===== config.mk =====
export PLATFORM = ihp-sg13g2
export DESIGN_NAME = bram_port_arbiter
export DESIGN_NICKNAME = d
export VERILOG_FILES = /design/src/rtl/bram_port_arbiter.sv
export SDC_FILE = /design/constraint.sdc
export NUM_CORES = 1
export LEC_CHECK = 0
export BUFFER_PORTS_ARGS = -buffer_cell sg13g2_buf_1
export CAP_MARGIN = 30
export CORE_MARGIN = 30
export CORE_UTILIZATION = 30
export DETAILED_ROUTE_END_ITERATION = 7
export PLACE_DENSITY_LB_ADDON = 0.1
export SYNTH_ARGS = -nofsm -noshare
export SYNTH_HDL_FRONTEND = slang
export SYNTH_SLANG_ARGS = --single-unit
export TNS_END_PERCENT = 10

===== constraint.sdc =====
create_clock -name clock -period 1 [get_ports clock]
set_input_delay 0.15 -clock clock [delete_from_list [all_inputs] [get_ports clock]]
set_output_delay 0.15 -clock clock [all_outputs]
set_load 0.05 [all_outputs]

===== src/rtl/bram_port_arbiter.sv =====
// bram_port_arbiter: shares one simple-dual-port BRAM (1-cycle read, read-first)
// between two requesters with independent round-robin arbitration on the read
// and write ports, and provides a sequencer that clears every address to zero.
// Optional feature macro: BRAM_ARB_FWD_EN (write-first forwarding on a same-cycle
// read/write collision; undefined = read-first, old data returned).
module bram_port_arbiter #(
    parameter int unsigned DATA_WIDTH    = 16,
    parameter int unsigned ADDRESS_WIDTH = 11
) (
    input  logic                     clock,
    input  logic                     reset_n,
    input  logic                     rd_valid_0,
    input  logic                     rd_valid_1,
    input  logic [ADDRESS_WIDTH-1:0] rd_addr_0,
    input  logic [ADDRESS_WIDTH-1:0] rd_addr_1,
    output logic                     rd_ready_0,
    output logic                     rd_ready_1,
    output logic                     rsp_valid_0,
    output logic                     rsp_valid_1,
    output logic [DATA_WIDTH-1:0]    rsp_data,
    input  logic                     wr_valid_0,
    input  logic                     wr_valid_1,
    input  logic [ADDRESS_WIDTH-1:0] wr_addr_0,
    input  logic [ADDRESS_WIDTH-1:0] wr_addr_1,
    input  logic [DATA_WIDTH-1:0]    wr_data_0,
    input  logic [DATA_WIDTH-1:0]    wr_data_1,
    output logic                     wr_ready_0,
    output logic                     wr_ready_1,
    input  logic                     clear_start,
    output logic                     clear_busy,
    output logic                     clear_done,
    output logic [ADDRESS_WIDTH-1:0] mem_raddr,
    input  logic [DATA_WIDTH-1:0]    mem_dout,
    output logic                     mem_wen,
    output logic [ADDRESS_WIDTH-1:0] mem_waddr,
    output logic [DATA_WIDTH-1:0]    mem_din
);

    localparam int unsigned AW = ADDRESS_WIDTH;
    localparam int unsigned DW = DATA_WIDTH;
    localparam logic [AW-1:0] LAST_ADDR = '1;

    typedef enum logic {
        IDLE  = 1'b0,
        CLEAR = 1'b1
    } state_t;

    state_t        state;
    state_t        state_next;
    logic [AW-1:0] clear_cnt;
    logic          rd_pri;
    logic          wr_pri;
    logic [AW-1:0] raddr_q;

    // State register
    always_ff @(posedge clock or negedge reset_n) begin
        if (!reset_n) begin
            state <= IDLE;
        end else begin
            state <= state_next;
        end
    end

    // Next state, round-robin grants and BRAM pin muxing
    always_comb begin
        state_next = state;
        rd_ready_0 = 1'b0;
        rd_ready_1 = 1'b0;
        wr_ready_0 = 1'b0;
        wr_ready_1 = 1'b0;
        mem_raddr  = raddr_q;
        mem_wen    = 1'b0;
        mem_waddr  = '0;
        mem_din    = '0;
        case (state)
            IDLE: begin
                if (clear_start) begin
                    state_next = CLEAR;
                end
                // Preferred requester wins if valid, else the other one
                rd_ready_0 = rd_valid_0 && (!rd_pri || !rd_valid_1);
                rd_ready_1 = rd_valid_1 && !rd_ready_0;
                wr_ready_0 = wr_valid_0 && (!wr_pri || !wr_valid_1);
                wr_ready_1 = wr_valid_1 && !wr_ready_0;
                if (rd_ready_0) begin
                    mem_raddr = rd_addr_0;
                end else if (rd_ready_1) begin
                    mem_raddr = rd_addr_1;
                end
                if (wr_ready_0) begin
                    mem_wen   = 1'b1;
                    mem_waddr = wr_addr_0;
                    mem_din   = wr_data_0;
                end else if (wr_ready_1) begin
                    mem_wen   = 1'b1;
                    mem_waddr = wr_addr_1;
                    mem_din   = wr_data_1;
                end
            end
            CLEAR: begin
                mem_wen   = 1'b1;
                mem_waddr = clear_cnt;
                if (clear_cnt == LAST_ADDR) begin
                    state_next = IDLE;
                end
            end
            default: state_next = IDLE;
        endcase
    end

    // Clear counter, done pulse, arbitration pointers and read response
    always_ff @(posedge clock or negedge reset_n) begin
        if (!reset_n) begin
            clear_cnt   <= '0;
            clear_done  <= 1'b0;
            rd_pri      <= 1'b0;
            wr_pri      <= 1'b0;
            raddr_q     <= '0;
            rsp_valid_0 <= 1'b0;
            rsp_valid_1 <= 1'b0;
        end else begin
            if (state == CLEAR) begin
                clear_cnt <= clear_cnt + AW'(1);
            end else if (clear_start) begin
                clear_cnt <= '0;
            end
            clear_done <= (state == CLEAR) && (state_next == IDLE);
            if (rd_ready_0) begin
                rd_pri <= 1'b1;
            end else if (rd_ready_1) begin
                rd_pri <= 1'b0;
            end
            if (wr_ready_0) begin
                wr_pri <= 1'b1;
            end else if (wr_ready_1) begin
                wr_pri <= 1'b0;
            end
            raddr_q     <= mem_raddr;
            rsp_valid_0 <= rd_ready_0;
            rsp_valid_1 <= rd_ready_1;
        end
    end

    assign clear_busy = (state == CLEAR);

`ifdef BRAM_ARB_FWD_EN
    logic          fwd_hit_q;
    logic [DW-1:0] fwd_data_q;

    // Capture write data when a granted read hits the address being written
    always_ff @(posedge clock or negedge reset_n) begin
        if (!reset_n) begin
            fwd_hit_q  <= 1'b0;
            fwd_data_q <= '0;
        end else begin
            fwd_hit_q  <= (rd_ready_0 || rd_ready_1) && mem_wen && (mem_raddr == mem_waddr);
            fwd_data_q <= mem_din;
        end
    end

    // Response data: forwarded write data on a collision, BRAM output otherwise
    always_comb begin
        rsp_data = '0;
        if (rsp_valid_0 || rsp_valid_1) begin
            rsp_data = fwd_hit_q ? fwd_data_q : mem_dout;
        end
    end
`else
    // Response data: BRAM output while a response is valid (old data on collision)
    always_comb begin
        rsp_data = '0;
        if (rsp_valid_0 || rsp_valid_1) begin
            rsp_data = mem_dout;
        end
    end
`endif

endmodule


==> results of run 1 <==
## stage by stage
| step | std cells | worst slack, ns |
|---|---|---|
| 2_1_floorplan | 259 | -0.211 |
| 3_3_place_gp | 465 | -0.0934 |
| 3_5_place_dp | 465 | -0.121 |
| 4_1_cts | 497 | -0.247 |
| 5_1_grt | 496 | -0.318 |
| 6_report | 496 | -0.222 |
## flip-flops by register name, summed over array words and instances (netlist names)
signal and cells:
wr_pri 1, clear_done 1, rsp_valid_1 1, raddr_q 11, clear_busy 1, clear_cnt 11, rsp_valid_0 1, rd_pri 1
## worst max-delay path, cell delays in order, from the launching register on
cell,delay (ns)
dfrbpq_2,0.19
and2_1,0.09
nor2_2,0.09
buf_1,0.10
mux2_1,0.16
o21ai_1,0.14
buf_8,0.13
## cell type report
class | instances | area share (%)
Inverter | 24 | 2.10
Timing Repair Buffer | 243 | 42.8
Multi-Input combinational cell | 193 | 32.6
Sequential cell | 28 | 21.0
Clock buffer | 8 | 1.44
## cell families after synthesis
group / count (synthesis)
mux: 26
xor+xnor: 8
simple gates: 132
compound gates: 27
flops: 28
buf+inv: 38
## cell usage in the layout (no fill, tap or decap), drive strengths merged, types with 5 or more instances in the layout
master / instances
nand2: 25
nor3: 13
dfrbpq: 28
nand3: 9
xnor2: 5
nand2b: 7
buf: 251
nor2b: 23
o21ai: 24
inv: 24
mux2: 26
nor2: 38
and2: 11
## where the power goes
| group | switching, mW | internal [mW] |
|---|---|---|
| clock network | 0.226 | 0.218 |
| logic | 0.799 | 0.845 |
| registers | 0.0816 | 1.79 |
| total | 1.11 | 2.85 |
## how the worst max path moves through the flow
| stage | from | end | slack [ns] | cells past startpoint |
|---|---|---|---|---|
| finish | wr_pri$_DFFE_PN0P_ | mem_waddr[8] | -0.22 | 6 |
| global route | wr_pri$_DFFE_PN0P_ | mem_din[4] | -0.32 | 8 |
| CTS | wr_pri$_DFFE_PN0P_ | mem_waddr[10] | -0.25 | 6 |
| detailed placement | wr_valid_1 | mem_waddr[3] | -0.12 | 7 |
| global placement | wr_valid_1 | mem_waddr[0] | -0.09 | 7 |
| floorplan | clear_busy$_DFF_PN0_ | mem_din[10] | -0.21 | 6 |
## layer usage
metal   up-vias  wire [um]
Metal1     1327          -
Metal4        0         78
Metal2     1017       6390
Metal3       22       6220
Metal5        -          0
## repair_timing
action,in CTS,in global routing
resized for setup,30,26
setup buffers,24,1
gates cloned,0,0
pin swaps,12,3
endpoints found under the setup margin,51,71
hold endpoints to repair,0,0
==> qor.txt, run 1 <==
Die span in x: 170 um
# rows: 28
Syn Area/Cell: 13.9 um2
Metal2 Track Usage GR: 13.4%
Ranking of synthesized cells by area: dfrbpq_1 38%, mux2_1 12%, nor2_1 7.7%, o21ai_1 6.0%, nor2b_1 5.8%
PnR worst setup slack: -0.222 ns
Via count: 2366
GPL Wtd Cong: 0.590
Synth cell count leaders: 38 x nor2_1, 28 x dfrbpq_1, 25 x nand2_1
CTS sink cnt: 28
FF-to-FF Start: clear_busy$_DFF_PN0_
Synth Net Count: 358
Post-DR wirelength/cell: 25.6 um
Metal4 global-route usage: 0%
CTS buffer count: 5
Max Clk Rate: 818 MHz
Pleak: 372 nW
Minimum clock period: 1.22 ns
Synthesized area: 0.00360 mm2
WHS Path Cells: 3
Die H: 170 um
CTS root buf: buf_4
Pwr/cell area: 603 mW/mm2
Hold_ws: 0.157 ns
Final Cycle Share: 122%
Die Area: 0.0287 mm2
H-tree depth: 2
Setup Viol. Count Final: 42
Post-route DRC violation count: 0
Violated checks: setup timing
RR Endpoint: rd_pri$_DFFE_PN0P_
Worst Hold Path EP: raddr_q[10]$_DFF_PN0_
Reg clk slew, reported paths: 0.05 ns
# port buffers: 161
Max IR drop VDD: 7.04 mV
Max-fanout violation count: 0
Fin area: 0.00656 mm2
Ports: 162
Grt total ovfl: 0
Layout cell share with drive strength beyond 1: 28.4%
R2R Setup Slk: -0.13 ns
Clock Latency Late Sink: 0.20 ns
First-pass GRT wire length: 18.4 mm
DP Area: 0.00610 mm2
N_taps: 0
Detailed Route Iter0 Violations: 82
Flops & latches, synth: 28
Largest net degree at the start of global routing: 9
Reg area: 0.00138 mm2
Status: finished with violations
Final ANT Viol Nets: 0
Post-Syn Instances: 259
Slew @ Worst Pin: 0.243 ns
Final hold viol count: 0
DRT Pass-1 Iters: 4
Hold bufs inserted after CTS: 0
TritonCTS clock tree: built
Simple-Gate Fraction of Synth Area: 31.1%
Pwr Total: 3.96 mW
Endpoint class of the critical path: output pin
Hold Crit Start: rd_addr_0[10]
Worst EP arrival: 1.07 ns
Top FF cell, synth: dfrbpq_1
Post-DP HPWL: 11.2 mm
Via density: 4.77
R2r worst-path depth: 12
Post-synthesis mux area share: 13.2%
Worst Hold Class: primary input to register
Synth Warn #: 1
Max-Cap Viols: 0
Kind of critical path: register to output pin
Gr usage total: 5.88%
Starting density of the core: 31.2%
Setup Skew: 0.00487 ns
Vias in the first global route: 2598
Largest family of logic cells by synthesized area: simple AND/OR/NAND/NOR gates
Seq/Total Area, Yosys: 38.1%
Post-synth top area share: 38.1%
Multi-input combinational cell area: 0.00214 mm2
Metal3 usage: 10.4%
Worst endpoint required time: 0.85 ns
Nets: 594
XOR/XNOR share of the synthesized area: 3.23%
Cell variety after synth: 24
TNS Setup: -7.49 ns
GR peak layer: Metal2
Post-synthesis compound-gate area fraction: 7.01%
Synth-to-layout area growth: 82.2%
Count leader, synth: nor2_1
Synth area leader: dfrbpq_1
Critical path peak fanout: 3
Antenna Cells: 0
Max-slew headroom: 90.3%
Startpoint Class: register
Final Max Slew Viols: 0
Clock tree buffer depth: 2
Drt total wl: 12.7 mm
Util after Layout: 56.9%
Core Region: 0.0115 mm2
Fill cells: 660
Initial antenna violation count: 0
RSZ-0062 raised after global routing: yes
Power figures use the tool's default switching activity.
==> inputs of run 2 (changes only) <==
--- a/config.mk
+++ b/config.mk
@@ -7,10 +7,10 @@
 export LEC_CHECK = 0
 export BUFFER_PORTS_ARGS = -buffer_cell sg13g2_buf_1
 export CAP_MARGIN = 30
-export CORE_MARGIN = 30
 export CORE_UTILIZATION = 30
 export DETAILED_ROUTE_END_ITERATION = 7
 export PLACE_DENSITY_LB_ADDON = 0.1
+export SLEW_MARGIN = 30
 export SYNTH_ARGS = -nofsm -noshare
 export SYNTH_HDL_FRONTEND = slang
 export SYNTH_SLANG_ARGS = --single-unit
==> qor.txt, run 2 (synthesis gave the netlist of run 1 again) <==
CP endpoint: mem_waddr[0]
Max-fanout violation count: 0 (unchanged)
# rows: 28 (unchanged)
PnR worst setup slack: -0.234 ns (-0.0117 ns)
Largest net degree at the start of global routing: 9 (unchanged)
Fin area: 0.00629 mm2 (-4.1%)
Violated checks: setup timing
Crit path depth: 6 (unchanged)
Final Cycle Share: 123% (+1.2 points)
Endpoint class of the critical path: output pin
H-tree depth: 2 (unchanged)
Die span in x: 145 um (-15%)
CTS buffer count: 5 (unchanged)
DP Area: 0.00597 mm2 (-2.2%)
Via density: 4.74 (-0.66%)
Post-DR wirelength/cell: 21.9 um (-14%)
Max-Cap Viols: 0 (unchanged)
Starting density of the core: 31.2% (unchanged)
Post-route DRC violation count: 0 (unchanged)
FF-to-FF Start: clear_busy$_DFF_PN0_
Worst endpoint required time: 0.85 ns (about the same)
CTS root buf: buf_4
Hold Crit Start: rd_addr_0[1]
# port buffers: 161 (unchanged)
Regs by FF count: clear_cnt: 11 flops, raddr_q: 11 flops
Nets: 592 (-0.34%)
Reg clk slew, reported paths: 0.05 ns (about the same)
Util after Layout: 54.6% (-2.3 points)
Cell mode on critical path: buf_8
Crit-path cells: and2_1 > nor2_2 > buf_8 > mux2_1 > mux2_2 > buf_8
Die Area: 0.0209 mm2 (-27%)
Leading cell type in the layout, fill and taps excluded: buf_1
Clock tree buffer depth: 2 (unchanged)
R2r worst-path depth: 13 (+1)
CTS sink cnt: 28 (unchanged)
Die H: 145 um (-15%)
RR Endpoint: rd_pri$_DFFE_PN0P_
Antenna Cells: 0 (unchanged)
Critical path's largest stage delay: 0.19 ns (about the same)
Gr usage total: 6.85% (+0.97 points)
Most frequent cells in the layout: 163 x buf_1, 45 x buf_8, 30 x buf_2, 25 x dfrbpq_1
N_taps: 0 (unchanged)
Max IR drop VDD: 6.31 mV (-10%)
Startpoint Class: register
Status: finished with violations
Minimum clock period: 1.23 ns (+0.0117 ns)
Setup Skew: 0.00508 ns (+0.000206 ns)
CP Buf/Inv Count: 2 (unchanged)
Setup Viol. Count Final: 44 (+4.8%)
TritonCTS clock tree: built
Detailed Route Iter0 Violations: 90 (+9.8%)
Final ANT Viol Nets: 0 (unchanged)
Slew @ Worst Pin: 0.227 ns (-0.0160 ns)
Worst EP arrival: 1.08 ns (about the same)
Critical path peak fanout: 8 (+5)
Grt total ovfl: 0 (unchanged)
Cell family with most CP delay: multiplexers
GPL Wtd Cong: 0.557 (-5.6%)
Core Region: 0.0115 mm2 (unchanged)
Drt total wl: 10.8 mm (-15%)
Layout cell share with drive strength beyond 1: 25.1% (-3.3 points)
Hold_ws: 0.156 ns (-0.00124 ns)
Post-DP HPWL: 9.22 mm (-18%)
Pleak: 378 nW (+1.6%)
CP startpoint: wr_pri$_DFFE_PN0P_
R2R Setup Slk: -0.22 ns (-0.09 ns)
First-pass GRT wire length: 16.4 mm (-11%)
DRT Pass-1 Iters: 4 (unchanged)
Final hold viol count: 0 (unchanged)
Ports: 162 (unchanged)
Worst Hold Class: primary input to register
Critical-path top delay cell: dfrbpq_1
RSZ-0062 raised after global routing: yes
Clock Latency Late Sink: 0.19 ns (about the same)
Pwr Total: 3.97 mW (+0.22%)
Max-slew headroom: 90.9% (+0.64 points)
Initial antenna violation count: 0 (unchanged)
Synth-to-layout area growth: 74.8%
Via count: 2341 (-1.1%)
Pwr/cell area: 630 mW/mm2 (+4.5%)
Final Max Slew Viols: 0 (unchanged)
Max Clk Rate: 810 MHz (-0.95%)
Vias in the first global route: 2433 (-6.4%)
Kind of critical path: register to output pin
[run 2: cell count changes in the layout (fill, tap and decap cells not counted), moves of 2 or more]
cell     previous run  this run
nand2_1            18        24
buf_1             157       163
buf_4               9        11
inv_2               1         3
nor2_2             16        14
buf_8              57        45
nand2_2             7         1
buf_2              27        30
nor2_1             22        24
[run 2: metrics by stage]
stage	worst slack [ns]	std cells	TNS, ns
after CTS	-0.249	480	-8.78
after detailed placement	-0.116	467	-2.04
after floorplan	-0.211	259	-7.57
after global placement	-0.0823	467	-1.47
final	-0.234	494	-7.97
after global routing	-0.316	494	-11.89
[run 2: worst register-to-register path: stages, from the launching register on]
cell	delay [ns]
dfrbpq_2	0.23
nand2b_1	0.11
buf_1	0.08
buf_1	0.06
buf_1	0.06
buf_1	0.06
buf_1	0.06
buf_1	0.06
buf_1	0.06
buf_1	0.06
buf_1	0.06
buf_1	0.06
buf_1	0.06
o21ai_1	0.07
[run 2: layout make-up]
cell class,count,area (um2)
inverters,24,136
repair buffers,241,2580
flip-flops and latches,28,1380
clock buffers,8,94.3
fillers,684,5240
multi-input cells,193,2100
[run 2: repair_timing]
| item | in CTS | in global routing |
|---|---|---|
| hold buffers | 0 | 0 |
| setup buffers | 5 | 14 |
| pin swaps | 6 | 7 |
| endpoints found under the setup margin | 59 | 70 |
| gates resized for setup | 25 | 13 |
[run 2: how the worst min path moves through the flow]
stage,depth (start not counted),endpoint,slack (ns)
after floorplan,0,clear_cnt[0]$_DFFE_PN0P_,0.25
after global placement,2,clear_done$_DFF_PN0_,0.33
after detailed placement,2,clear_done$_DFF_PN0_,0.34
after CTS,3,raddr_q[1]$_DFF_PN0_,0.15
after global routing,3,raddr_q[1]$_DFF_PN0_,0.15
final,3,raddr_q[1]$_DFF_PN0_,0.16
[run 2: power by group]
group	internal (mW)	switching [mW]
Sequential	1.78	0.0687
Clock	0.219	0.233
Combinational	0.862	0.802
Total	2.86	1.10
[run 2: metal layers]
metal / track usage [%] / wire, um / vias to the layer above
Metal1: - / - / 1325
Metal2: 16.7 / 5680 / 998
Metal3: 11.3 / 5040 / 18
Metal4: 0 / 92 / 0
Metal5: 0 / 0 / -
==> inputs of run 3 (changes only) <==
--- a/config.mk
+++ b/config.mk
@@ -9,6 +9,7 @@
 export CAP_MARGIN = 30
 export CORE_UTILIZATION = 30
 export DETAILED_ROUTE_END_ITERATION = 7
+export HOLD_SLACK_MARGIN = 0.05
 export PLACE_DENSITY_LB_ADDON = 0.1
 export SLEW_MARGIN = 30
 export SYNTH_ARGS = -nofsm -noshare
==> constraint.sdc (replaced) <==
create_clock -name clock -period 1 [get_ports clock]
set_input_delay 0 -clock clock [delete_from_list [all_inputs] [get_ports clock]]
set_output_delay 0 -clock clock [all_outputs]
set_load 0.05 [all_outputs]
==> qor.txt, run 3 (synthesis gave the netlist of run 1 again) <==
PnR worst setup slack: -0.101 ns (+0.133 ns)
R2R Setup Slk: 0.07 ns (+0.29 ns)
Max Clk Rate: 908 MHz (+12%)
CP startpoint: wr_pri$_DFFE_PN0P_
Initial antenna violation count: 0 (unchanged)
Max-Cap Viols: 0 (unchanged)
Via count: 2281 (-2.6%)
Nets: 581 (-1.9%)
Die Area: 0.0209 mm2 (unchanged)
Startpoint Class: register
Ports: 162 (unchanged)
Post-DR wirelength/cell: 23.3 um (+6.3%)
Max-fanout violation count: 0 (unchanged)
Antenna Cells: 0 (unchanged)
Endpoint class of the critical path: output pin
Pwr Total: 3.99 mW (+0.53%)
Clock tree buffer depth: 2 (unchanged)
Setup Viol. Count Final: 34 (-23%)
DRT Pass-1 Iters: 4 (unchanged)
Minimum clock period: 1.10 ns (-0.133 ns)
Detailed Route Iter0 Violations: 96 (+6.7%)
Synth-to-layout area growth: 81.5%
Reg clk slew, reported paths: 0.05 ns (about the same)
Regs by FF count: clear_cnt: 11 flops, raddr_q: 11 flops
Routed length on Metal4: 26 um (-72%)
Final Cycle Share: 110% (-13 points)
R2r worst-path depth: 3 (-10)
Routed length on Metal3: 5.25 mm (+4.2%)
DP Area: 0.00576 mm2 (-3.4%)
N_taps: 0 (unchanged)
Vias in the first global route: 2464 (+1.3%)
Violated checks: setup timing
# port buffers: 161 (unchanged)
GPL Wtd Cong: 0.554 (-0.50%)
Core Region: 0.0115 mm2 (unchanged)
Final hold viol count: 0 (unchanged)
Worst EP arrival: 1.10 ns (+0.02 ns)
Max-slew headroom: 90.3% (-0.64 points)
Largest net degree at the start of global routing: 9 (unchanged)
Critical path peak fanout: 8 (unchanged)
Worst endpoint required time: 1.00 ns (+0.15 ns)
Post-route DRC violation count: 0 (unchanged)
TritonCTS clock tree: built
CTS sink cnt: 28 (unchanged)
Most frequent cells in the layout: 148 x buf_1, 50 x buf_8, 31 x nor2_1, 26 x dfrbpq_1
Pleak: 379 nW (+0.18%)
Drt total wl: 11.2 mm (+3.9%)
Final Max Slew Viols: 0 (unchanged)
Grt total ovfl: 0 (unchanged)
RSZ-0062 raised after global routing: yes
Metal2 wire length: 5.95 mm (+4.9%)
Max IR drop VDD: 9.60 mV (+52%)
Leading cell type in the layout, fill and taps excluded: buf_1
Worst Hold Class: primary input to async pin
Fin area: 0.00653 mm2 (+3.8%)
CTS buffer count: 5 (unchanged)
Post-DP HPWL: 9.04 mm (-2.0%)
Highest metal used: Metal4
Pwr/cell area: 610 mW/mm2 (-3.2%)
RR Endpoint: rd_pri$_DFFE_PN0P_
First-pass GRT wire length: 17.1 mm (+3.9%)
CTS root buf: buf_4
Gr usage total: 7.23% (+0.38 points)
Final ANT Viol Nets: 0 (unchanged)
H-tree depth: 2 (unchanged)
FF-to-FF Start: clear_busy$_DFF_PN0_
Slew @ Worst Pin: 0.244 ns (+0.0161 ns)
Kind of critical path: register to output pin
Setup Skew: 0.00399 ns (-0.00109 ns)
Starting density of the core: 31.2% (unchanged)
Die H: 145 um (unchanged)
# rows: 28 (unchanged)
Die span in x: 145 um (unchanged)
Status: finished with violations
Layout cell share with drive strength beyond 1: 22.4% (-2.7 points)
Via density: 4.72 (-0.34%)
Clock Latency Late Sink: 0.20 ns (about the same)
## run 3: cell types whose count changed in the layout (fill, tap and decap cells not counted), moves of 3 or more
| cell | change |
|---|---|
| nor2_1 | +7 |
| nor2_2 | -7 |
| buf_2 | -23 |
| nand2_1 | -12 |
| dlygate4sd3_1 | +23 |
| nand2_2 | +12 |
| buf_8 | +5 |
| buf_1 | -15 |
| buf_4 | -3 |
## run 3: power by group
group,switching (mW),total (mW),internal (mW)
logic,0.799,1.68,0.881
registers,0.0700,1.85,1.78
clock network,0.238,0.457,0.219
## run 3: timing repair
item	in CTS	in global routing
hold buffers	23	0
resized for setup	25	23
pin swaps	16	3
hold endpoints to repair	12	0
endpoints found under the setup margin	42	50
setup buffers	5	3
## run 3: worst max-delay path by stage
stage / endpoint / slack [ns] / cells after the start
after floorplan: raddr_q[1]$_DFF_PN0_ / -0.18 / 6
after global placement: mem_waddr[0] / 0.02 / 6
after detailed placement: mem_waddr[0] / 0.007 / 6
after CTS: mem_din[8] / -0.13 / 7
after global routing: mem_din[11] / -0.19 / 5
final: mem_waddr[0] / -0.10 / 6
## run 3: cell type report
cell class | count | area [um2]
sequential | 28 | 1380
timing repair buffer | 230 | 2810
inverter | 24 | 138
multi-input combinational | 193 | 2120
clock buffer | 8 | 94.3
fill | 642 | 5000
## run 3: worst max-delay path: stages, from the launching register on
cell	delay, ns
dfrbpq_1	0.18
and2_1	0.08
nor2_2	0.12
buf_8	0.12
mux2_1	0.16
mux2_2	0.15
buf_8	0.10
## run 3: stage by stage
step,setup TNS (ns),utilization [%],cells,hold WS (ns),setup WS (ns)
CTS,-3.51,55.0,480,0.0989,-0.129
finish,-2.10,56.7,483,0.0966,-0.101
global placement,0,50.0,444,0.197,0.0213
detailed placement,0,50.0,444,0.220,0.00656
floorplan,-2.78,-,259,0.0970,-0.184
global route,-5.90,56.7,483,0.106,-0.190
## run 3: layer usage
layer	vias up	track usage (%)
Metal1	1301	-
Metal2	974	17.4
Metal3	6	12.2
Metal4	0	0
Metal5	-	0
